The PDK used here is IHP SG13G2 with a modified .lib file: the timing, capacitance and power values were changed, while the .lef, .gds and wire RC files are unchanged. All results below are for the modified .lib, and differ from what the original PDK gives.

<file path="config.mk">
export PLATFORM = ihp-sg13g2
export DESIGN_NAME = drygascon128_block_feeder
export DESIGN_NICKNAME = d
export VERILOG_FILES = /design/src/rtl/drygascon_pkg.sv /design/src/rtl/drygascon_pad_word.sv /design/src/rtl/drygascon128_block_feeder.sv
export SDC_FILE = /design/constraint.sdc
export NUM_CORES = 1
export LEC_CHECK = 0
export BUFFER_PORTS_ARGS = -buffer_cell sg13g2_buf_2
export CAP_MARGIN = 20
export CELL_PAD_IN_SITES_DETAIL_PLACEMENT = 2
export CELL_PAD_IN_SITES_GLOBAL_PLACEMENT = 2
export CORE_UTILIZATION = 42
export DETAILED_ROUTE_END_ITERATION = 12
export LIB_FILES = /design/modified/sg13g2_stdcell_typ_1p20V_25C.lib
export PLACE_DENSITY = 0.85
export SETUP_SLACK_MARGIN = 0.3
export SKIP_LAST_GASP = 1
export SYNTH_ARGS = -nofsm -noshare
export SYNTH_HDL_FRONTEND = slang
export SYNTH_SLANG_ARGS = --single-unit
</file>
<file path="constraint.sdc">
create_clock -name clk -period 1.55 [get_ports clk]
set_clock_uncertainty 0.15 [all_clocks]
set_input_delay 0.31 -clock clk [delete_from_list [all_inputs] [get_ports clk]]
set_output_delay 0.31 -clock clk [all_outputs]
set_load 0.005 [all_outputs]
</file>
<file path="src/rtl/drygascon_pkg.sv">
// Shared definitions for the drygascon128 block feeder.
// - Domain-separation (ds) bit positions and a helper to pack them.
// - Block / R geometry in 32-bit words, padding byte.
// - Feeder FSM state encoding.
package drygascon_pkg;

  localparam int BLOCK_WORDS = 4;
  localparam int R_WORDS     = 4;

  localparam int DS_PADDED = 0;
  localparam int DS_FINAL  = 1;
  localparam int DS_DOM_LO = 2;
  localparam int DS_DOM_HI = 3;

  localparam logic [7:0] PAD_BYTE = 8'h01;

  typedef enum logic [2:0] {
    S_COLLECT,
    S_WRITE,
    S_START,
    S_WAIT_LO,
    S_WAIT_HI,
    S_RD_DLY,
    S_RD_CAP,
    S_RD_OUT
  } feed_state_e;

  function automatic logic [3:0] make_ds(input logic [1:0] dom, input logic fin,
                                         input logic padded);
    logic [3:0] ds;
    ds                      = '0;
    ds[DS_DOM_HI:DS_DOM_LO] = dom;
    ds[DS_FINAL]            = fin;
    ds[DS_PADDED]           = padded;
    return ds;
  endfunction

endpackage

</file>
<file path="src/rtl/drygascon_pad_word.sv">
// Masks one little-endian message word to its valid bytes and optionally
// inserts the 10* padding byte right after the last valid byte.
// Ports:
//   word        in  32  raw message word, byte 0 in [7:0]
//   nbytes      in  3   valid bytes (0..4; larger values behave as 4)
//   pad_en      in  1   this word ends the message, padding may land here
//   padded_word out 32  masked word with PAD_BYTE inserted when it fits
//   pad_used    out 1   PAD_BYTE was placed inside this word
module drygascon_pad_word
  import drygascon_pkg::*;
(
  input  logic [31:0] word,
  input  logic [2:0]  nbytes,
  input  logic        pad_en,
  output logic [31:0] padded_word,
  output logic        pad_used
);

  always_comb begin
    padded_word = '0;
    for (int i = 0; i < 4; i++) begin
      if (3'(i) < nbytes)
        padded_word[8*i +: 8] = word[8*i +: 8];
      else if (pad_en && 3'(i) == nbytes)
        padded_word[8*i +: 8] = PAD_BYTE;
    end
    pad_used = pad_en && (nbytes < 3'd4);
  end

endmodule

</file>
<file path="src/rtl/drygascon128_block_feeder.sv">
// Upstream sequencer for the drygascon128 core: packs a 32-bit message
// stream into 128-bit padded blocks, loads each block into the core, starts
// it, waits for completion and streams R back out.
// Ports:
//   clk, rst (sync, active high), clk_en (global enable)
//   s_data/s_bytes/s_last/s_dom/s_valid/s_ready : message input stream
//   core_din/core_ds/core_wr_i/core_start/core_rd_r : drive the core
//   core_dout/core_idle : core read data (registered) and idle flag
//   m_data/m_last/m_valid/m_ready : R output stream, R[31:0] first
//   busy : message in progress
module drygascon128_block_feeder
  import drygascon_pkg::*;
#(
  parameter int DOM_WIDTH = 2,
  parameter int EMIT_ALL  = 0
) (
  input  logic                 clk,
  input  logic                 rst,
  input  logic                 clk_en,
  input  logic [31:0]          s_data,
  input  logic [2:0]           s_bytes,
  input  logic                 s_last,
  input  logic [DOM_WIDTH-1:0] s_dom,
  input  logic                 s_valid,
  output logic                 s_ready,
  output logic [31:0]          core_din,
  output logic [3:0]           core_ds,
  output logic                 core_wr_i,
  output logic                 core_start,
  output logic                 core_rd_r,
  input  logic [31:0]          core_dout,
  input  logic                 core_idle,
  output logic [31:0]          m_data,
  output logic                 m_last,
  output logic                 m_valid,
  input  logic                 m_ready,
  output logic                 busy
);

  feed_state_e                  state;
  logic [BLOCK_WORDS-1:0][31:0] blk;
  logic [1:0]                   w;      // collect index, reused as write index
  logic [1:0]                   r_idx;
  logic [1:0]                   dom_q;
  logic                         fin_q;
  logic                         pad_q;
  logic [1:0]                   dom_in;
  logic [31:0]                  pad_out;
  logic                         pad_used;
  logic                         accept;

  if (DOM_WIDTH >= 2) begin : g_dom
    assign dom_in = s_dom[1:0];
  end else begin : g_dom_narrow
    assign dom_in = {1'b0, s_dom};
  end

  assign accept = (state == S_COLLECT) && s_valid && s_ready;

  drygascon_pad_word u_pad (
    .word        (s_data),
    .nbytes      (s_bytes),
    .pad_en      (s_last),
    .padded_word (pad_out),
    .pad_used    (pad_used)
  );

  always_ff @(posedge clk) begin
    if (rst) begin
      state      <= S_COLLECT;
      blk        <= '0;
      w          <= '0;
      r_idx      <= '0;
      dom_q      <= '0;
      fin_q      <= 1'b0;
      pad_q      <= 1'b0;
      s_ready    <= 1'b0;
      core_din   <= '0;
      core_ds    <= '0;
      core_wr_i  <= 1'b0;
      core_start <= 1'b0;
      core_rd_r  <= 1'b0;
      m_data     <= '0;
      m_last     <= 1'b0;
      m_valid    <= 1'b0;
      busy       <= 1'b0;
    end else if (clk_en) begin
      unique case (state)
        S_COLLECT: begin
          s_ready <= 1'b1;
          if (accept) begin
            blk[w] <= pad_out;
            // Full last word before the block is full: pad opens the next word.
            if (s_last && !pad_used && w != 2'(BLOCK_WORDS-1))
              blk[w + 2'd1] <= {24'd0, PAD_BYTE};
            if (!busy) dom_q <= dom_in;
            busy <= 1'b1;
            if (s_last || w == 2'(BLOCK_WORDS-1)) begin
              state   <= S_WRITE;
              s_ready <= 1'b0;
              fin_q   <= s_last;
              // Only a last block holding exactly 16 data bytes goes unpadded.
              pad_q   <= s_last && (pad_used || w != 2'(BLOCK_WORDS-1));
              w       <= '0;
            end else begin
              w <= w + 2'd1;
            end
          end
        end
        S_WRITE: begin
          // Shifting the buffer out leaves it zeroed for the next block.
          core_wr_i <= 1'b1;
          core_din  <= blk[0];
          blk       <= blk >> 32;
          w         <= w + 2'd1;
          if (w == 2'(BLOCK_WORDS-1)) state <= S_START;
        end
        S_START: begin
          core_wr_i  <= 1'b0;
          core_start <= 1'b1;
          core_ds    <= make_ds(dom_q, fin_q, pad_q);
          state      <= S_WAIT_LO;
        end
        S_WAIT_LO: begin
          core_start <= 1'b0;
          if (!core_idle) state <= S_WAIT_HI;
        end
        S_WAIT_HI: begin
          if (core_idle) begin
            if (fin_q || EMIT_ALL != 0) begin
              core_rd_r <= 1'b1;
              r_idx     <= '0;
              state     <= S_RD_DLY;
            end else begin
              s_ready <= 1'b1;
              state   <= S_COLLECT;
            end
          end
        end
        S_RD_DLY: begin
          // Core registers dout on this edge; capture follows next edge.
          core_rd_r <= 1'b0;
          state     <= S_RD_CAP;
        end
        S_RD_CAP: begin
          m_data  <= core_dout;
          m_valid <= 1'b1;
          m_last  <= (r_idx == 2'(R_WORDS-1));
          state   <= S_RD_OUT;
        end
        S_RD_OUT: begin
          if (m_ready) begin
            m_valid <= 1'b0;
            m_last  <= 1'b0;
            if (r_idx == 2'(R_WORDS-1)) begin
              s_ready <= 1'b1;
              state   <= S_COLLECT;
              if (fin_q) busy <= 1'b0;
            end else begin
              r_idx     <= r_idx + 2'd1;
              core_rd_r <= 1'b1;
              state     <= S_RD_DLY;
            end
          end
        end
        default: state <= S_COLLECT;
      endcase
    end
  end

endmodule

</file>
<file path="ihp-sg13g2_excerpts/config.mk">
# Excerpt of ihp-sg13g2/config.mk
# A value set with ?= is a default, which the design's own settings replace.
export DONT_USE_CELLS += \
sg13g2_lgcp_1 \
sg13g2_sighold \
sg13g2_slgcp_1 \
sg13g2_dfrbp_2
export MIN_ROUTING_LAYER    ?= Metal2
export MAX_ROUTING_LAYER    ?= Metal5
</file>
<file path="ihp-sg13g2_excerpts/tech.lef">
# Excerpt of ihp-sg13g2/lef/sg13g2_tech.lef
LAYER Metal2
  TYPE ROUTING ;
  DIRECTION VERTICAL ;
  PITCH 0.48 ;
  WIDTH 0.20 ;
END Metal2
LAYER Metal3
  TYPE ROUTING ;
  DIRECTION HORIZONTAL ;
  PITCH 0.42 ;
  WIDTH 0.20 ;
END Metal3
LAYER Metal4
  TYPE ROUTING ;
  DIRECTION VERTICAL ;
  PITCH 0.48 ;
  WIDTH 0.20 ;
END Metal4
LAYER Metal5
  TYPE ROUTING ;
  DIRECTION HORIZONTAL ;
  PITCH 0.42 ;
  WIDTH 0.20 ;
END Metal5
# Excerpt of ihp-sg13g2/lef/sg13g2_stdcell.lef
SITE CoreSite
  CLASS CORE ;
  SIZE 0.48 BY 3.78 ;
END CoreSite
</file>
<file path="ihp-sg13g2_excerpts/setRC.tcl">
# Excerpt of ihp-sg13g2/setRC.tcl
# Resistance in kohm and capacitance in pF, per um of wire. Final timing uses extracted values instead.
set_layer_rc -layer Metal2 -resistance 2.53519E-03 -capacitance 1.69121E-04
set_layer_rc -layer Metal3 -resistance 1.54329E-03 -capacitance 1.82832E-04
set_layer_rc -layer Metal4 -resistance 6.31424E-04 -capacitance 1.66454E-04
set_layer_rc -layer Metal5 -resistance 6.84051E-04 -capacitance 8.57431E-05
set_wire_rc -signal -resistance 2.07259E-03 -capacitance 1.73072E-04
set_wire_rc -clock -resistance 2.48603E-03 -capacitance 1.44812E-04
</file>
<file path="ihp-sg13g2_excerpts/modified/cells.lib">
/* Modified .lib (not the original IHP SG13G2 values) */
/* An excerpt, not the whole library; the values are the modified ones that the flow read. Cells:
   for some kinds of gate, the type with the most total area after synthesis of run 1. Some cells of
   the worst setup path after layout of run 1 are included. Delay tables are given for some arcs of
   that path, cut to the rows and columns near its slews and loads. Where several tables fit an
   arc's edges, the slowest sets its delay; tables that set no delay on this path are left out.
   Further tables are examples, with their first few index points only. Other cells, attributes and
   tables are omitted. */
/* /design/modified/sg13g2_stdcell_typ_1p20V_25C.lib (modified) */
library (sg13g2_stdcell_typ_1p20V_25C) {
  delay_model : table_lookup;
  capacitive_load_unit (1,pf);
  leakage_power_unit : "1pW";
  time_unit : "1ns";
  voltage_unit : "1V";
  input_threshold_pct_fall : 50;
  input_threshold_pct_rise : 50;
  nom_voltage : 1.2;
  output_threshold_pct_fall : 50;
  output_threshold_pct_rise : 50;
  slew_lower_threshold_pct_fall : 20;
  slew_lower_threshold_pct_rise : 20;
  slew_upper_threshold_pct_fall : 80;
  slew_upper_threshold_pct_rise : 80;
  power_lut_template (POWER_7x7ds1) {
    variable_1 : input_transition_time;
    variable_2 : total_output_net_capacitance;
  }
  lu_table_template (TIMING_DELAY_7x7ds1) {
    variable_1 : input_net_transition;
    variable_2 : total_output_net_capacitance;
  }
  power_lut_template (passive_POWER_7x1ds1) {
    variable_1 : input_transition_time;
  }
  cell (sg13g2_a21oi_1) {
    area : 9.072;
    cell_leakage_power : 169.426;
    pin (Y) {
      direction : "output";
      function : "!((A1*A2)+B1)";
      internal_power () {
        related_pin : "B1";
        rise_power (POWER_7x7ds1) {
          index_1 ("0.0186, 0.0966, 0.174");
          index_2 ("0.001, 0.0234, 0.039");
          values ( \
            "0.00339536, 0.00407281, 0.00401031", \
            "0.00330536, 0.00369602, 0.00376873", \
            "0.00353852, 0.00358012, 0.00367021" \
          );
        }
      }
    }
    pin (A1) {
      direction : "input";
      capacitance : 0.00277281;
      rise_capacitance : 0.00274705;
      fall_capacitance : 0.00279857;
    }
    pin (A2) {
      direction : "input";
      capacitance : 0.00280553;
      rise_capacitance : 0.00284815;
      fall_capacitance : 0.00276291;
    }
    pin (B1) {
      direction : "input";
      capacitance : 0.00264803;
      rise_capacitance : 0.0027129;
      fall_capacitance : 0.00258317;
    }
  }
  cell (sg13g2_a221oi_1) {
    area : 14.5152;
    pin (Y) {
      direction : "output";
      function : "!((A1*A2)+(B1*B2)+C1)";
      timing () {
        related_pin : "B2";
        timing_sense : negative_unate;
        timing_type : combinational;
        when : "(A1 * !A2 * B1 * !C1)";
        cell_rise (TIMING_DELAY_7x7ds1) {
          index_1 ("0.0186, 0.0966");
          index_2 ("0.001, 0.0234");
          values ( \
            "0.0622549, 0.178002", \
            "0.0790349, 0.195802" \
          );
        }
      }
    }
    pin (A1) {
      direction : "input";
      capacitance : 0.00272923;
      rise_capacitance : 0.00270595;
      fall_capacitance : 0.0027525;
    }
    pin (A2) {
      direction : "input";
      capacitance : 0.00276227;
      rise_capacitance : 0.0028067;
      fall_capacitance : 0.00271785;
    }
    pin (B1) {
      direction : "input";
      capacitance : 0.00269057;
      rise_capacitance : 0.00268291;
      fall_capacitance : 0.00269822;
    }
    pin (B2) {
      direction : "input";
      capacitance : 0.00277894;
      rise_capacitance : 0.00283843;
      fall_capacitance : 0.00271946;
    }
    pin (C1) {
      direction : "input";
      capacitance : 0.00262743;
      rise_capacitance : 0.0026987;
      fall_capacitance : 0.00255616;
    }
  }
  cell (sg13g2_and2_1) {
    area : 9.072;
    cell_leakage_power : 137.61;
    pin (X) {
      direction : "output";
      function : "(A*B)";
    }
    pin (A) {
      direction : "input";
      capacitance : 0.00287309;
      rise_capacitance : 0.00287514;
      fall_capacitance : 0.00287104;
    }
    pin (B) {
      direction : "input";
      capacitance : 0.00286582;
      rise_capacitance : 0.00292613;
      fall_capacitance : 0.0028055;
    }
  }
  cell (sg13g2_and2_2) {
    area : 10.8864;
    pin (X) {
      direction : "output";
      function : "(A*B)";
      timing () {
        related_pin : "A";
        timing_sense : positive_unate;
        timing_type : combinational;
        cell_fall (TIMING_DELAY_7x7ds1) {
          index_1 ("0.0186, 0.0966");
          index_2 ("0.001, 0.0468");
          values ( \
            "0.0564734, 0.108375", \
            "0.0873763, 0.140132" \
          );
        }
      }
    }
    pin (A) {
      direction : "input";
      capacitance : 0.00286866;
      rise_capacitance : 0.00287318;
      fall_capacitance : 0.00286413;
    }
    pin (B) {
      direction : "input";
      capacitance : 0.00288514;
      rise_capacitance : 0.00295089;
      fall_capacitance : 0.00281938;
    }
  }
  cell (sg13g2_buf_2) {
    area : 9.072;
    pin (X) {
      direction : "output";
      function : "A";
      timing () {
        related_pin : "A";
        timing_sense : positive_unate;
        timing_type : combinational;
        cell_fall (TIMING_DELAY_7x7ds1) {
          index_1 ("0.0186, 0.0966");
          index_2 ("0.001, 0.0468, 0.078");
          values ( \
            "0.0494486, 0.0992801, 0.127742", \
            "0.0788362, 0.129721, 0.158251" \
          );
        }
      }
    }
    pin (A) {
      direction : "input";
      capacitance : 0.00214779;
      rise_capacitance : 0.00218366;
      fall_capacitance : 0.00211193;
    }
  }
  cell (sg13g2_buf_8) {
    area : 23.5872;
    cell_leakage_power : 962.839;
    pin (X) {
      direction : "output";
      function : "A";
    }
    pin (A) {
      direction : "input";
      capacitance : 0.00702394;
      rise_capacitance : 0.00714126;
      fall_capacitance : 0.00690663;
    }
  }
  cell (sg13g2_dfrbpq_1) {
    area : 48.9888;
    cell_leakage_power : 735.143;
    pin (Q) {
      direction : "output";
      function : "IQ";
      timing () {
        related_pin : "CLK";
        timing_sense : non_unate;
        timing_type : rising_edge;
        cell_rise (TIMING_DELAY_7x7ds1) {
          index_1 ("0.0186, 0.0966");
          index_2 ("0.001, 0.0234, 0.039");
          values ( \
            "0.135991, 0.192754, 0.230439", \
            "0.168678, 0.225941, 0.263727" \
          );
        }
      }
    }
    pin (CLK) {
      direction : "input";
      capacitance : 0.00221574;
      rise_capacitance : 0.00237548;
      fall_capacitance : 0.00202938;
      internal_power () {
        rise_power (passive_POWER_7x1ds1) {
          index_1 ("0.0186, 0.0966, 0.174");
          values ( \
            "0.00961072, 0.00927463, 0.0092976" \
          );
        }
      }
    }
    pin (D) {
      direction : "input";
      capacitance : 0.0011357;
      rise_capacitance : 0.00112762;
      fall_capacitance : 0.00114378;
    }
    pin (RESET_B) {
      direction : "input";
      capacitance : 0.00406933;
      rise_capacitance : 0.00407727;
      fall_capacitance : 0.0040627;
    }
    ff (IQ,IQN) {
      clear : "RESET_B'";
      clocked_on : "CLK";
      next_state : "D";
    }
  }
  cell (sg13g2_inv_1) {
    area : 5.4432;
    cell_leakage_power : 57.3329;
    pin (Y) {
      direction : "output";
      function : "!(A)";
      timing () {
        related_pin : "A";
        timing_sense : negative_unate;
        timing_type : combinational;
        cell_rise (TIMING_DELAY_7x7ds1) {
          index_1 ("0.0186, 0.0966");
          index_2 ("0.001, 0.0234");
          values ( \
            "0.0193308, 0.0798031", \
            "0.0374434, 0.119736" \
          );
        }
      }
    }
    pin (A) {
      direction : "input";
      capacitance : 0.0026954;
      rise_capacitance : 0.00274405;
      fall_capacitance : 0.00264677;
    }
  }
  cell (sg13g2_mux2_1) {
    area : 18.144;
    cell_leakage_power : 177.364;
    pin (X) {
      direction : "output";
      function : "(!S*A0)+(S*A1)";
      timing () {
        related_pin : "A0";
        timing_sense : positive_unate;
        timing_type : combinational;
        cell_rise (TIMING_DELAY_7x7ds1) {
          index_1 ("0.0186, 0.0966, 0.174");
          index_2 ("0.001, 0.0234");
          values ( \
            "0.068431, 0.1296", \
            "0.0991918, 0.160649", \
            "0.120124, 0.182355" \
          );
        }
      }
    }
    pin (A0) {
      direction : "input";
      capacitance : 0.00305861;
      rise_capacitance : 0.00310531;
      fall_capacitance : 0.00301189;
    }
    pin (A1) {
      direction : "input";
      capacitance : 0.00317307;
      rise_capacitance : 0.00321959;
      fall_capacitance : 0.00312655;
    }
    pin (S) {
      direction : "input";
      capacitance : 0.00555534;
      rise_capacitance : 0.00560625;
      fall_capacitance : 0.00550443;
    }
  }
  cell (sg13g2_nand2_1) {
    area : 7.2576;
    cell_leakage_power : 66.6214;
    pin (Y) {
      direction : "output";
      function : "!(A*B)";
      internal_power () {
        related_pin : "B";
        rise_power (POWER_7x7ds1) {
          index_1 ("0.0186, 0.0966, 0.174");
          index_2 ("0.001, 0.0234, 0.039");
          values ( \
            "0.0025895, 0.00278536, 0.0027526", \
            "0.00238699, 0.00260465, 0.00261155", \
            "0.00254143, 0.00252279, 0.00257205" \
          );
        }
      }
    }
    pin (A) {
      direction : "input";
      capacitance : 0.00291479;
      rise_capacitance : 0.00295692;
      fall_capacitance : 0.00287266;
    }
    pin (B) {
      direction : "input";
      capacitance : 0.0030079;
      rise_capacitance : 0.00312699;
      fall_capacitance : 0.0028888;
    }
  }
  cell (sg13g2_nand2_2) {
    area : 10.8864;
    pin (Y) {
      direction : "output";
      function : "!(A*B)";
      timing () {
        related_pin : "B";
        timing_sense : negative_unate;
        timing_type : combinational;
        cell_fall (TIMING_DELAY_7x7ds1) {
          index_1 ("0.0186, 0.0966, 0.174");
          index_2 ("0.001, 0.0468");
          values ( \
            "0.0207947, 0.0825747", \
            "0.0355604, 0.105495", \
            "0.0438503, 0.125056" \
          );
        }
      }
    }
    pin (A) {
      direction : "input";
      capacitance : 0.00564754;
      rise_capacitance : 0.00574106;
      fall_capacitance : 0.00555402;
    }
    pin (B) {
      direction : "input";
      capacitance : 0.00577026;
      rise_capacitance : 0.00601183;
      fall_capacitance : 0.00552869;
    }
  }
  cell (sg13g2_nor2_1) {
    area : 7.2576;
    cell_leakage_power : 63.0219;
    pin (Y) {
      direction : "output";
      function : "!(A+B)";
    }
    pin (A) {
      direction : "input";
      capacitance : 0.00322312;
      rise_capacitance : 0.00319291;
      fall_capacitance : 0.00325333;
    }
    pin (B) {
      direction : "input";
      capacitance : 0.0030942;
      rise_capacitance : 0.00317234;
      fall_capacitance : 0.00301606;
    }
  }
  cell (sg13g2_nor2b_2) {
    area : 12.7008;
    pin (Y) {
      direction : "output";
      function : "!(A+!B_N)";
      timing () {
        related_pin : "B_N";
        timing_sense : positive_unate;
        timing_type : combinational;
        cell_rise (TIMING_DELAY_7x7ds1) {
          index_1 ("0.0186, 0.0966");
          index_2 ("0.001, 0.0468");
          values ( \
            "0.0518478, 0.141228", \
            "0.0769454, 0.166404" \
          );
        }
      }
    }
    pin (A) {
      direction : "input";
      capacitance : 0.00601195;
      rise_capacitance : 0.00617766;
      fall_capacitance : 0.00584625;
    }
    pin (B_N) {
      direction : "input";
      capacitance : 0.0028413;
      rise_capacitance : 0.00288852;
      fall_capacitance : 0.00279408;
    }
  }
  cell (sg13g2_nor3_1) {
    area : 9.072;
    pin (Y) {
      direction : "output";
      function : "!(A+B+C)";
      timing () {
        related_pin : "C";
        timing_sense : negative_unate;
        timing_type : combinational;
        cell_fall (TIMING_DELAY_7x7ds1) {
          index_1 ("0.0966, 0.174, 0.3294");
          index_2 ("0.001, 0.0234");
          values ( \
            "0.0312994, 0.0788324", \
            "0.0394748, 0.101499", \
            "0.0496309, 0.135234" \
          );
        }
      }
    }
    pin (A) {
      direction : "input";
      capacitance : 0.00319164;
      rise_capacitance : 0.00314834;
      fall_capacitance : 0.00323493;
    }
    pin (B) {
      direction : "input";
      capacitance : 0.0032036;
      rise_capacitance : 0.00319341;
      fall_capacitance : 0.00321379;
    }
    pin (C) {
      direction : "input";
      capacitance : 0.00307269;
      rise_capacitance : 0.00315475;
      fall_capacitance : 0.00299062;
    }
  }
  cell (sg13g2_o21ai_1) {
    area : 9.072;
    cell_leakage_power : 188.694;
    pin (Y) {
      direction : "output";
      function : "!((A1+A2)*B1)";
      timing () {
        related_pin : "A1";
        timing_sense : negative_unate;
        timing_type : combinational;
        cell_rise (TIMING_DELAY_7x7ds1) {
          index_1 ("0.0186, 0.0966, 0.174");
          index_2 ("0.001, 0.0234");
          values ( \
            "0.0414417, 0.138649", \
            "0.0591159, 0.15874", \
            "0.0706081, 0.175934" \
          );
        }
      }
    }
    pin (A1) {
      direction : "input";
      capacitance : 0.00333783;
      rise_capacitance : 0.00342954;
      fall_capacitance : 0.00324613;
    }
    pin (A2) {
      direction : "input";
      capacitance : 0.00330719;
      rise_capacitance : 0.00349226;
      fall_capacitance : 0.00312212;
    }
    pin (B1) {
      direction : "input";
      capacitance : 0.00317753;
      rise_capacitance : 0.00326662;
      fall_capacitance : 0.00308844;
    }
  }
  cell (sg13g2_or2_1) {
    area : 9.072;
    cell_leakage_power : 142.47;
    pin (X) {
      direction : "output";
      function : "(A+B)";
      timing () {
        related_pin : "A";
        timing_sense : positive_unate;
        timing_type : combinational;
        cell_rise (TIMING_DELAY_7x7ds1) {
          index_1 ("0.0186, 0.0966");
          index_2 ("0.001, 0.0234");
          values ( \
            "0.0434024, 0.0942026", \
            "0.0720184, 0.123222" \
          );
        }
      }
    }
    pin (A) {
      direction : "input";
      capacitance : 0.00199969;
      rise_capacitance : 0.00199203;
      fall_capacitance : 0.00200733;
    }
    pin (B) {
      direction : "input";
      capacitance : 0.00186067;
      rise_capacitance : 0.00190266;
      fall_capacitance : 0.00181867;
    }
  }
  cell (sg13g2_tiehi) {
    area : 7.2576;
    cell_leakage_power : 87.6798;
    pin (L_HI) {
      direction : "output";
      function : "1";
    }
  }
}
</file>
Results with the modified .lib:
# Yosys cells after proc, flatten, opt, wreduce, memory -nomap -nowiden
# Index checks and enable logic that the tools add are counted.
# word_totals
ff_bits,214
output_inout_bits,75
elab_cells,153
input_bits,76
# classes
n_addsub,2
magnitude_cmp,9
n_eq_ne,24
bitwise,4
n_reduce_logical,39
mux,55
# ops
operator,count
two-way mux 128 bit,2
one-hot mux 128 bit (2 select lines),1
bitwise mux 128 bit,1
demux 32 bit (select 2 bit),2
bitwise AND 124 bit,1
inverter 124 bit,1
two-way mux 32 bit,2
two-way mux 8 bit,4
two-way mux 3 bit,8
one-hot mux 3 bit (8 select lines),1
AND reduction 6 bit,4
"inequality test 2 bit, second input constant",11
two-way mux 1 bit,19
"== test 3 bit, second input constant",4
logical AND 1 bit,12
two-way mux 2 bit,6
nonzero test 2 bit,6
one-hot mux 1 bit (2 select lines),5
AND reduction 2 bit,5
one-hot mux 2 bit (2 select lines),2
AND reduction 4 bit,2
AND reduction 7 bit,1
"== test 2 x 3 -> 1 bit, first input constant",2
"== test 3 x 2 -> 1 bit, second input constant",2
other kinds (18),29

# Logic depth before layout (Yosys ltp)
# Gate-level depths: netlist of run 1.
# depth
word_depth,10
ltp_mapped,9
depth_no_buf,5

# Cells and area by module
# From an unflattened synthesis of run 1, not the netlist that was laid out.
# hier_totals
hier_cells,1265
hier_area_um2,20754.5
# modules_own_cells
mod,instances,cells_per_inst,seq_area_each_um2,area_each_um2
drygascon128_block_feeder,1,1218,10483.6,20290.0
drygascon_pad_word,1,47,0.0,464.5

# Worst setup path after synthesis of run 1
# No wires, ideal clock.
# synth_timing
kind,in2reg
from,input port clk_en
to,register blk[112] (netlist bit)
cell_stages,9
arrival_time_ns,0.818
path_buffers,4
t_required_ns,1.299
setup_time_ns,0.101
setup_slack_ns,0.481
path_cell_list,buf_8 nand2b_2 or3_1 buf_8 or2_1 buf_2 buf_8 nor2_1 nor3_1
# synth_between
elab_chain_len,1
# synth_rtl
element,line,rtl
"start, declared",drygascon128_block_feeder.sv:19,"input logic clk_en,"
AND reduction 3 bit (no line),-,
"end signal, assigned by index",drygascon128_block_feeder.sv:92,blk[w] <= pad_out;
"end signal, assigned by index",drygascon128_block_feeder.sv:95,"blk[w + 2'd1] <= {24'd0, PAD_BYTE};"
"end signal, assigned",drygascon128_block_feeder.sv:114,blk <= blk >> 32;
"end, declared",drygascon128_block_feeder.sv:41,logic [BLOCK_WORDS-1:0][31:0] blk;
# No other way between the ends.
# A chain may end at the register's enable or synchronous reset.

# Worst setup path after layout of run 1
# layout_timing
from,register state[0]
to,register blk[25] (netlist bit)
# layout_between
elab_chain_len,5
word_cells_on_any_way,8
classes_between,eq/ne: 2; mux: 1; reduce/logical: 5
# layout_rtl
element,line,rtl
"start, declared",drygascon128_block_feeder.sv:40,feed_state_e state;
"start signal, assigned",drygascon128_block_feeder.sv:70,state <= S_COLLECT;
"start signal, assigned",drygascon128_block_feeder.sv:99,state <= S_WRITE;
"start signal, assigned",drygascon128_block_feeder.sv:116,if (w == 2'(BLOCK_WORDS-1)) state <= S_START;
logical NOT 3 bit,"drygascon128_block_feeder.sv:58, drygascon128_block_feeder.sv:88",
logical AND 1 bit (2 in a row),drygascon128_block_feeder.sv:58,assign accept = (state == S_COLLECT) && s_valid && s_ready;
inequality test 2 bit (no line),-,
AND reduction 3 bit (no line),-,
# Several ways; a longest one is shown, not always the timed one.

# The excerpt's cells in the synthesized netlist of run 1
# synth_cells_by_type
lib_cell,count,total_area_um2
dfrbpq_1,214,10483.6
nand2_1,258,1872.5
a21oi_1,137,1242.9
nor2_1,96,696.7
o21ai_1,64,580.6
buf_8,23,542.5
a221oi_1,36,522.5
nor3_1,37,335.7
buf_2,30,272.2
and2_1,25,226.8
inv_1,18,98.0
mux2_1,5,90.7
or2_1,6,54.4
nor2b_2,2,25.4
nand2_2,2,21.8
tiehi,1,7.3
other types (19),241,2541.2
total,1195,19614.7

# Slew, load and delay along the final worst setup path of run 1
# Extracted parasitics: loads include the wires, and delays are computed at the effective capacitance, not at the whole load.
# layout_path_start
kind,reg2reg
launch_clock_arrival_ns,0.2206
# layout_path_arcs
lib_cell,pins,edge_in_out,wire_delay_in_ns,input_transition_ns,fanout,output_load_pF,cell_delay_ns
dfrbpq_1,CLK->Q,rise->rise,0.0000,0.0194,3,0.0203,0.1850
nor2b_2,B_N->Y,rise->rise,0.0004,0.0780,5,0.0458,0.1574
nand2_2,B->Y,rise->fall,0.0006,0.1351,6,0.0413,0.1055
and2_2,A->X,fall->fall,0.0008,0.0893,7,0.0372,0.1252
buf_2,A->X,fall->fall,0.0007,0.0587,8,0.0391,0.1058
buf_1,A->X,fall->fall,0.0011,0.0589,8,0.0325,0.1178
a221oi_1,B2->Y,fall->rise,0.0003,0.0862,1,0.0086,0.1166
nor3_1,C->Y,rise->fall,0.0001,0.1002,1,0.0052,0.0406
# layout_capture
arrival_time_ns,1.1786
t_required_ns,1.5166
setup_slack_ns,0.3380

Results with the modified .lib:
==> flow_summary.ini, run 1 <==
[cts]
clock_latency_ns = 0.23
clockBufferDepth = 3
cts_hold_buf = 0
cts_buffers = 32
path_clk_slew_ns = 0.02
cts_root_buffer = buf_8
h-tree-depth = 2
clock-sinks = 214
cts_tree = built

[synthesis]
ys_ff_latch = 214
synth_area_leader_cell = dfrbpq_1
synth_area_leaders = dfrbpq_1 (53%), nand2_1 (9.5%), a21oi_1 (6.3%)
synthesis.area_um2 = 19600
synth_cell_types = 35
ys.flop_type = dfrbpq_1
synth_area_per_cell_um2 = 16.4
synth_top_area_share_pct = 53.4
ys_seq_area_share_pct = 53.4
yosysWarnings = 1
syn_inst = 1195

[route]
drc_errors = 0
vias = 9632
dr.pass1.iters = 4
drtIter0Drc = 471
wl_per_cell_um = 29.6
antenna_left = 0
avgViaCountPerCell = 5.81
drt_wl_total_um = 49100

[worst_setup_path]
critPathBufInv = 2
critPathLaunchType = flop
crit_family = simple AND/OR/NAND/NOR gates
reg2reg_slack_ns = 0.34
crit_arrival_ns = 1.18
worstPathMaxFanout = 8
crit_type = reg2reg
r2r-start = state[0]
cp.required_ns = 1.52
cp_cell_sequence = nor2b_2 -> nand2_2 -> and2_2 -> buf_2 -> buf_1 -> a221oi_1 -> nor3_1
r2r-end = blk[25]
critPathMaxStageDelay_ns = 0.18
r2r_cells = 7
endpoint_kind = flop
crit_path_top_delay_cell = dfrbpq_1

[layout]
fillCellCount = 2938
design_area_um2 = 23800
antenna_cells = 0
drive_gt1_share_pct = 14.5
areaGrowthSynthToFinish_pct = 21.3
multi_input_area_um2 = 7500
seq_area_um2 = 10500
nets = 1733

[timing]
relSlewSlack_pct = 91.9
clock.fmax_mhz = 825
worst_pin_slew_ns = 0.203
finalSetupViolations = 0
slew_viol_final = 0
min_period_over_period_pct = 78.2
layout_setup_ws_ns = 0.338
fin_crit_ns = 1.21
drv_fanout = 0
setup_tns_ns = 0
hold_viol_final = 0
rsz0062_at_grt = false

[pwr]
p_switching_w = 0.00187
swShare_pct = 15.1
p_clk_share_pct = 41.1
internal_power_w = 0.0105
p_comb_share_pct = 5.3
powerDensity_nw_per_um2 = 520
seq_power_share_pct = 53.6
peakVddDrop_mv = 7.69
p_leak_nw = 2120

[run_status]
status = completed

[grt]
grt_max_degree = 9
grt_first_pass_wirelength_um = 73300
grt_pass1_vias = 10500
antenna_found_initial = 0
overflow = 0
grt_use_total_pct = 9.82

[job]
drv_cap = 0

[die]
fp.dieH_um = 251
start_util_pct = 43.0
die_area_um2 = 63100
io_pins = 151
core_um2 = 45600
fp-row-count = 56
die_w_um = 251
taps = 0

[placement]
dpl-instance-area_um2 = 22200
dp_worst_setup_slack_ns = 0.164
io_buffer_count = 150
hpwl_um = 37500
place.gp.congestion = 0.470

[min_path]
min_to = m_data[31]
holdCritPathClass = in2reg
hold_path_depth = 3
hold_path.startpoint = core_dout[31]
[per-layer routing]
metal | wire length, um | vias to the layer above | track usage (%)
Metal3 | 22600 | 119 | 16.4
Metal1 | - | 4983 | -
Metal4 | 657 | 7 | 0.0275
Metal2 | 25700 | 4523 | 23.5
Metal5 | 144 | - | 0.0499
[cell usage in the layout (no fill, tap or decap), drive strengths merged, types with 36 or more instances in the layout]
| cell | count |
|---|---|
| dfrbpq | 214 |
| a221oi | 36 |
| nor3 | 38 |
| tiehi | 214 |
| nand3 | 52 |
| o21ai | 64 |
| buf | 364 |
| a22oi | 68 |
| nor2 | 99 |
| a21oi | 139 |
| nand2 | 260 |
[Yosys cell counts (3+ instances only)]
cell	count
nand3_1	52
or2_1	6
nand2b_1	31
nor3_1	37
a22oi_1	68
nor2_2	3
nor2_1	96
buf_2	30
buf_1	36
a221oi_1	36
or3_1	3
buf_4	25
dfrbpq_1	214
mux2_1	5
inv_1	18
a21o_1	3
nand2_1	258
nor2b_1	4
o21ai_1	64
buf_8	23
a21oi_1	137
and2_1	25
[layout make-up]
| cell class | count | share of cell area (%) |
|---|---|---|
| repair buffers | 331 | 11.5 |
| flip-flops and latches | 214 | 44.1 |
| tie cells | 214 | 6.53 |
| clock inverters | 1 | 0.0305 |
| clock buffers | 33 | 5.83 |
| multi-input cells | 845 | 31.5 |
| inverters | 19 | 0.458 |
[timing repair]
action / 4_1_cts / 5_1_grt
gates cloned: 0 / 0
pin swaps: 0 / 7
setup buffers: 3 / 23
resized for setup: 7 / 15
setup endpoints to repair: 26 / 78
[power by group through the flow]
stage / Combinational (W) / Clock, W / Sequential [W]
global placement: 0.000594 / 0 / 0.00667
floorplan: 0.000439 / 0 / 0.00666
global route: 0.000728 / 0.00534 / 0.00663
CTS: 0.000619 / 0.00511 / 0.00663
detailed placement: 0.000610 / 0 / 0.00667
finish: 0.000656 / 0.00509 / 0.00663
[registers in the layout, summed over array words and instances (netlist names)]
register and count:
blk 128, busy 1, core_din 32, core_ds 4, core_rd_r 1, core_start 1
core_wr_i 1, dom_q 2, fin_q 1, m_data 32, m_last 1, m_valid 1
pad_q 1, r_idx 2, s_ready 1, state 3, w 2
[cells by family after synthesis]
kind of cell | count (synthesis) | share of synthesized area (%)
AOI/OAI and AO/OA | 310 | 16.1
buffers and inverters | 135 | 8.33
DFF | 214 | 53.4
muxes | 5 | 0.463
other | 1 | 0.0370
and+or+nand+nor | 530 | 21.7
[worst min-delay path, cell delays in order]
cell	delay [ns]
buf_2	0.05
nand2_1	0.02
a21oi_1	0.02
[worst max-delay path by stage]
stage / cells past startpoint / to / slack, ns / startpoint
6_report: 7 / blk[25] / 0.34 / state[0]
5_1_grt: 7 / blk[60] / 0.27 / w[0]
4_1_cts: 7 / blk[73] / 0.31 / w[0]
3_5_place_dp: 8 / blk[24] / 0.16 / clk_en
3_3_place_gp: 8 / blk[20] / 0.22 / clk_en
2_1_floorplan: 9 / blk[112] / 0.48 / clk_en
[stage by stage]
step	power, W	utilization [%]	hold slack (ns)	instances
6_report	0.0124	52.1	0.0559	1657
4_1_cts	0.0124	51.7	0.0386	1634
2_1_floorplan	0.00710	-	0.0595	1408
3_3_place_gp	0.00727	48.6	0.0651	1597
5_1_grt	0.0127	52.1	0.0206	1657
3_5_place_dp	0.00728	48.6	0.0694	1597
Power figures use the tool's default switching activity.
==> run 2, diff against run 1 <==
--- a/config.mk
+++ b/config.mk
@@ -9,10 +9,10 @@
 export CAP_MARGIN = 20
 export CELL_PAD_IN_SITES_DETAIL_PLACEMENT = 2
 export CELL_PAD_IN_SITES_GLOBAL_PLACEMENT = 2
-export CORE_UTILIZATION = 42
+export CORE_UTILIZATION = 39
 export DETAILED_ROUTE_END_ITERATION = 12
 export LIB_FILES = /design/modified/sg13g2_stdcell_typ_1p20V_25C.lib
-export PLACE_DENSITY = 0.85
+export PLACE_DENSITY = 0.8
 export SETUP_SLACK_MARGIN = 0.3
 export SKIP_LAST_GASP = 1
 export SYNTH_ARGS = -nofsm -noshare
==> constraint.sdc (replaced) <==
create_clock -name clk -period 1.25 [get_ports clk]
set_clock_uncertainty 0.15 [all_clocks]
set_input_delay 0.25 -clock clk [delete_from_list [all_inputs] [get_ports clk]]
set_output_delay 0.25 -clock clk [all_outputs]
set_load 0.005 [all_outputs]
Results with the modified .lib:
==> flow_summary.ini, run 2 (synthesis results as in run 1) <==
[worst_setup_path]
crit_type = reg2reg
endpoint_kind = flop
critPathMaxStageDelay_ns = 0.20
cp_cell_sequence = buf_1 -> inv_1 -> a21oi_1 -> o21ai_1 -> buf_2 -> buf_8 -> buf_1 -> nand2_1 -> a21oi_2
critPathLaunchType = flop
cp.required_ns = 1.22
r2r-start = w[0]
r2r-end = blk[60]
critPathBufInv = 5
r2r_cells = 9
cp_common_cell = buf_1
crit_family = buffers and inverters
worstPathMaxFanout = 7
reg2reg_slack_ns = 0.08
crit_arrival_ns = 1.15
crit_path_top_delay_cell = dfrbpq_2

[route]
dr.pass1.iters = 5
drc_errors = 0
drtIter0Drc = 1068
antenna_left = 0
vias = 12100
drt_wl_total_um = 80200
avgViaCountPerCell = 6.70
wl_per_cell_um = 44.4

[die]
fp-row-count = 58
start_util_pct = 40.0
die_w_um = 259
taps = 0
die_area_um2 = 67200
io_pins = 151
core_um2 = 49000
fp.dieH_um = 259

[pwr]
internal_power_w = 0.0134
p_comb_share_pct = 8.7
power_w = 0.0163
p_clk_share_pct = 40.8
swShare_pct = 18.0
p_switching_w = 0.00294
powerDensity_nw_per_um2 = 567
peakVddDrop_mv = 49.1
p_leak_nw = 2160
seq_power_share_pct = 50.5

[cts]
path_clk_slew_ns = 0.02
clockBufferDepth = 3
clock-sinks = 214
cts_buffers = 32
cts_root_buffer = buf_8
h-tree-depth = 2
cts_tree = built
clock_latency_ns = 0.24

[timing]
worst_pin_slew_ns = 0.237
relSlewSlack_pct = 90.6
slew_viol_final = 0
clock.fmax_mhz = 852
rsz0062_at_grt = true
finalSetupViolations = 0
fin_crit_ns = 1.17
min_period_over_period_pct = 93.9
hold_viol_final = 0
setup_tns_ns = 0
drv_fanout = 0

[grt]
overflow = 0
grt_max_degree = 9
antenna_found_initial = 0
grt_pass1_vias = 11800
grt_use_total_pct = 12.6
grt_first_pass_wirelength_um = 97900

[layout]
antenna_cells = 0
largest_reg_flops = 128
final_common_cell = tiehi
final_cell_mix = tiehi (214), dfrbpq_1 (207), buf_2 (207)
reg_top3 = blk (128), core_din (32), m_data (32)
drive_gt1_share_pct = 35.6
areaGrowthSynthToFinish_pct = 46.8
nets = 1883
fillCellCount = 2840
largest-register = blk

[job]
drv_cap = 0

[min_path]
hold_path_depth = 5
hold_path.startpoint = s_data[13]
holdCritPathClass = in2reg
min_to = blk[77]

[placement]
place.gp.congestion = 0.545
hpwl_um = 39100
io_buffer_count = 150

[run_status]
status = completed
-- run 2: cell types whose count changed in the layout (fill, tap and decap cells not counted), sizes merged --
cell,change
dlygate4sd3,+34
buf,+116
-- run 2: through the flow --
step	instance area [um^2]	utilization, %	hold slack (ns)	worst slack, ns	cells
2_1_floorplan	21500	-	0.0595	0.245	1408
3_3_place_gp	22500	46.0	0.0650	0.0367	1619
3_5_place_dp	22500	46.0	0.0685	-0.000699	1619
4_1_cts	27000	55.0	0.0450	0.221	1761
5_1_grt	28800	58.7	0.0539	0.0411	1807
6_report	28800	58.7	0.0653	0.0760	1807
-- run 2: what timing repair did --
action | in CTS | in global routing
hold buffers | 34 | 0
resized for setup | 336 | 211
hold endpoints to repair | 34 | 0
pin swaps | 89 | 98
endpoints found under the setup margin | 212 | 216
setup buffers | 74 | 46
-- run 2: layout make-up --
| type | count | area (um^2) | area share [%] |
|---|---|---|---|
| Sequential cell | 214 | 10500 | 36.4 |
| Clock inverter | 1 | 7.26 | 0.0252 |
| Timing Repair Buffer | 481 | 6530 | 22.7 |
| Clock buffer | 33 | 1390 | 4.82 |
| Inverter | 19 | 109 | 0.378 |
| Multi-Input combinational cell | 845 | 8720 | 30.3 |
| Tie cell | 214 | 1550 | 5.39 |
-- run 2: power by group through the flow --
stage                     Combinational [W]  Sequential (W)  Clock [W]
final                               0.00143         0.00825    0.00666
after global routing                0.00150         0.00825    0.00685
after global placement             0.000777         0.00829          0
after CTS                           0.00110         0.00824    0.00639
after floorplan                    0.000581         0.00827          0
after detailed placement           0.000796         0.00829          0
-- run 2: metal layers --
| metal | vias to the layer above | track usage (%) | wire length [um] |
|---|---|---|---|
| Metal4 | 8 | 0.708 | 4620 |
| Metal3 | 529 | 17.7 | 31000 |
| Metal5 | - | 0 | 18 |
| Metal2 | 6274 | 33.9 | 44600 |
| Metal1 | 5301 | - | - |
-- run 2: how the worst max path moves through the flow --
stage | startpoint | end | slack, ns | cells past startpoint
after global routing | state[1] | blk[60] | 0.04 | 11
after floorplan | clk_en | blk[112] | 0.24 | 9
after global placement | s_bytes[2] | blk[68] | 0.04 | 7
final | w[0] | blk[60] | 0.08 | 9
after CTS | state[2] | blk[113] | 0.22 | 6
after detailed placement | s_valid | blk[122] | -0.0007 | 7
-- run 2: tightest hold or removal path: stages --
cell	delay [ns]
buf_2	0.05
nand2_1	0.02
o21ai_1	0.04
a22oi_1	0.04
nor2_1	0.02
==> run 3, diff against run 2 <==
==> constraint.sdc (replaced) <==
create_clock -name clk -period 1.25 [get_ports clk]
set_clock_uncertainty 0.15 [all_clocks]
set_input_delay 0.0625 -clock clk [delete_from_list [all_inputs] [get_ports clk]]
set_output_delay 0.0625 -clock clk [all_outputs]
set_load 0.005 [all_outputs]
Results with the modified .lib:
==> flow_summary.ini, run 3 (synthesis results as in run 1) <==
[run_status]
status = completed

[die]
start_util_pct = 40.0
fp.dieH_um = 259
taps = 0
die_area_um2 = 67200
die_w_um = 259
core_um2 = 49000
io_pins = 151
fp-row-count = 58

[timing]
fin_crit_ns = 1.17
worst_pin_slew_ns = 0.228
rsz0062_at_grt = true
hold_viol_final = 0
finalSetupViolations = 0
min_period_over_period_pct = 93.4
setup_tns_ns = 0
relSlewSlack_pct = 90.9
layout_setup_ws_ns = 0.0824
drv_fanout = 0
hold_ws_ns = 0.0476
slew_viol_final = 0
clock.fmax_mhz = 856

[min_path]
holdCritPathClass = in2reg
hold_path.startpoint = clk_en

[worst_setup_path]
reg2reg_slack_ns = 0.08
cp.required_ns = 1.22
critPathLaunchType = flop
cp_common_cell = buf_8
critPathCapture = blk[40]
crit_type = reg2reg
r2r_cells = 11
crit_arrival_ns = 1.14
r2r-end = blk[40]
critPathMaxStageDelay_ns = 0.18
crit_path_top_delay_cell = dfrbpq_2
crit_start = state[2]
worstPathMaxFanout = 8
cp_cell_sequence = buf_8 -> nor2b_2 -> buf_8 -> buf_8 -> buf_8 -> buf_16 -> buf_16 -> nand3_1 -> o21ai_1 -> a22oi_1 -> nor2_1
endpoint_kind = flop
r2r-start = state[2]

[layout]
largest_reg_flops = 128
multi_input_area_um2 = 8690
nets = 1912
final_common_cell = tiehi
drive_gt1_share_pct = 34.4
areaGrowthSynthToFinish_pct = 50.6
seq_area_um2 = 10500
largest-register = blk
final_cell_mix = tiehi (214), dfrbpq_1 (209), buf_2 (201)
fin_util_pct = 60.2
antenna_cells = 0
fillCellCount = 2783
final_cells = 1836
reg_top3 = blk (128), core_din (32), m_data (32)

[route]
drc_errors = 0
avgViaCountPerCell = 6.74
vias = 12400
wl_per_cell_um = 45.1
drt_wl_total_um = 82800
dr.pass1.iters = 5
antenna_left = 0
drtIter0Drc = 1107

[grt]
grt_first_pass_wirelength_um = 101000
grt_pass1_vias = 12200
overflow = 0
grt_max_degree = 9
grt_use_total_pct = 13.0
antenna_found_initial = 0

[placement]
io_buffer_count = 150
hpwl_um = 38600
dpl.cell_count = 1607
dp_worst_setup_slack_ns = 0.0838
place.gp.congestion = 0.543

[job]
drv_cap = 0

[pwr]
p_leak_nw = 2120
peakVddDrop_mv = 10.0
powerDensity_nw_per_um2 = 560

[cts]
clock-sinks = 214
clock_latency_ns = 0.24
clockBufferDepth = 3
cts_tree = built
cts_root_buffer = buf_8
path_clk_slew_ns = 0.03
cts_buffers = 32
h-tree-depth = 2
[run 3: cell types whose count changed in the layout (fill, tap and decap cells not counted), sizes merged]
cell | before | now
buf | 480 | 463
dlygate4sd3 | 34 | 78
dlygate4sd2 | 0 | 2
[run 3: area by class of cell]
cell class	instances	share of cell area (%)
Tie cell	214	5.26
Timing Repair Buffer	510	24.7
Inverter	19	0.362
Clock buffer	33	4.70
Sequential cell	214	35.5
Multi-Input combinational cell	845	29.4
Clock inverter	1	0.0246
[run 3: critical path: cells and delay by family, from the launching register on]
kind / cells / cell delay, ns
AND/OR/NAND/NOR: 3 / 0.23
buffers and inverters: 6 / 0.36
flip-flops: 1 / 0.18
AO/OA/AOI/OAI: 2 / 0.11
[run 3: how the worst min path moves through the flow]
stage,cells after the start,end,slack (ns)
finish,6,m_data[8],0.05
global route,6,m_data[8],0.05
CTS,5,m_valid,-0.02
detailed placement,3,m_data[5],0.04
global placement,3,m_data[26],0.03
floorplan,2,dom_q[0],-0.02
[run 3: power breakdown]
part,internal [W],total (W),switching (W)
Combinational,0.000817,0.00161,0.000790
Sequential,0.00818,0.00824,0.0000605
Clock,0.00455,0.00669,0.00214
[run 3: per-layer routing]
layer / track usage, % / up-vias / wire (um)
Metal2: 34.6 / 6451 / 45800
Metal4: 0.510 / 4 / 5210
Metal1: - / 5352 / -
Metal3: 18.8 / 576 / 31800
Metal5: 0 / - / 25
[run 3: per-stage QoR]
step	total power, W	area (um^2)
floorplan	0.00880	21200
detailed placement	0.00904	22200
finish	0.0165	29500
CTS	0.0159	27800
global route	0.0168	29500
global placement	0.00902	22200
[run 3: timing repair]
item,4_1_cts,5_1_grt
hold buffers,80,0
hold endpoints to repair,169,0
setup buffers,83,32
gates resized for setup,360,220
pin swaps,126,92
gates cloned,0,0
endpoints found under the setup margin,204,214
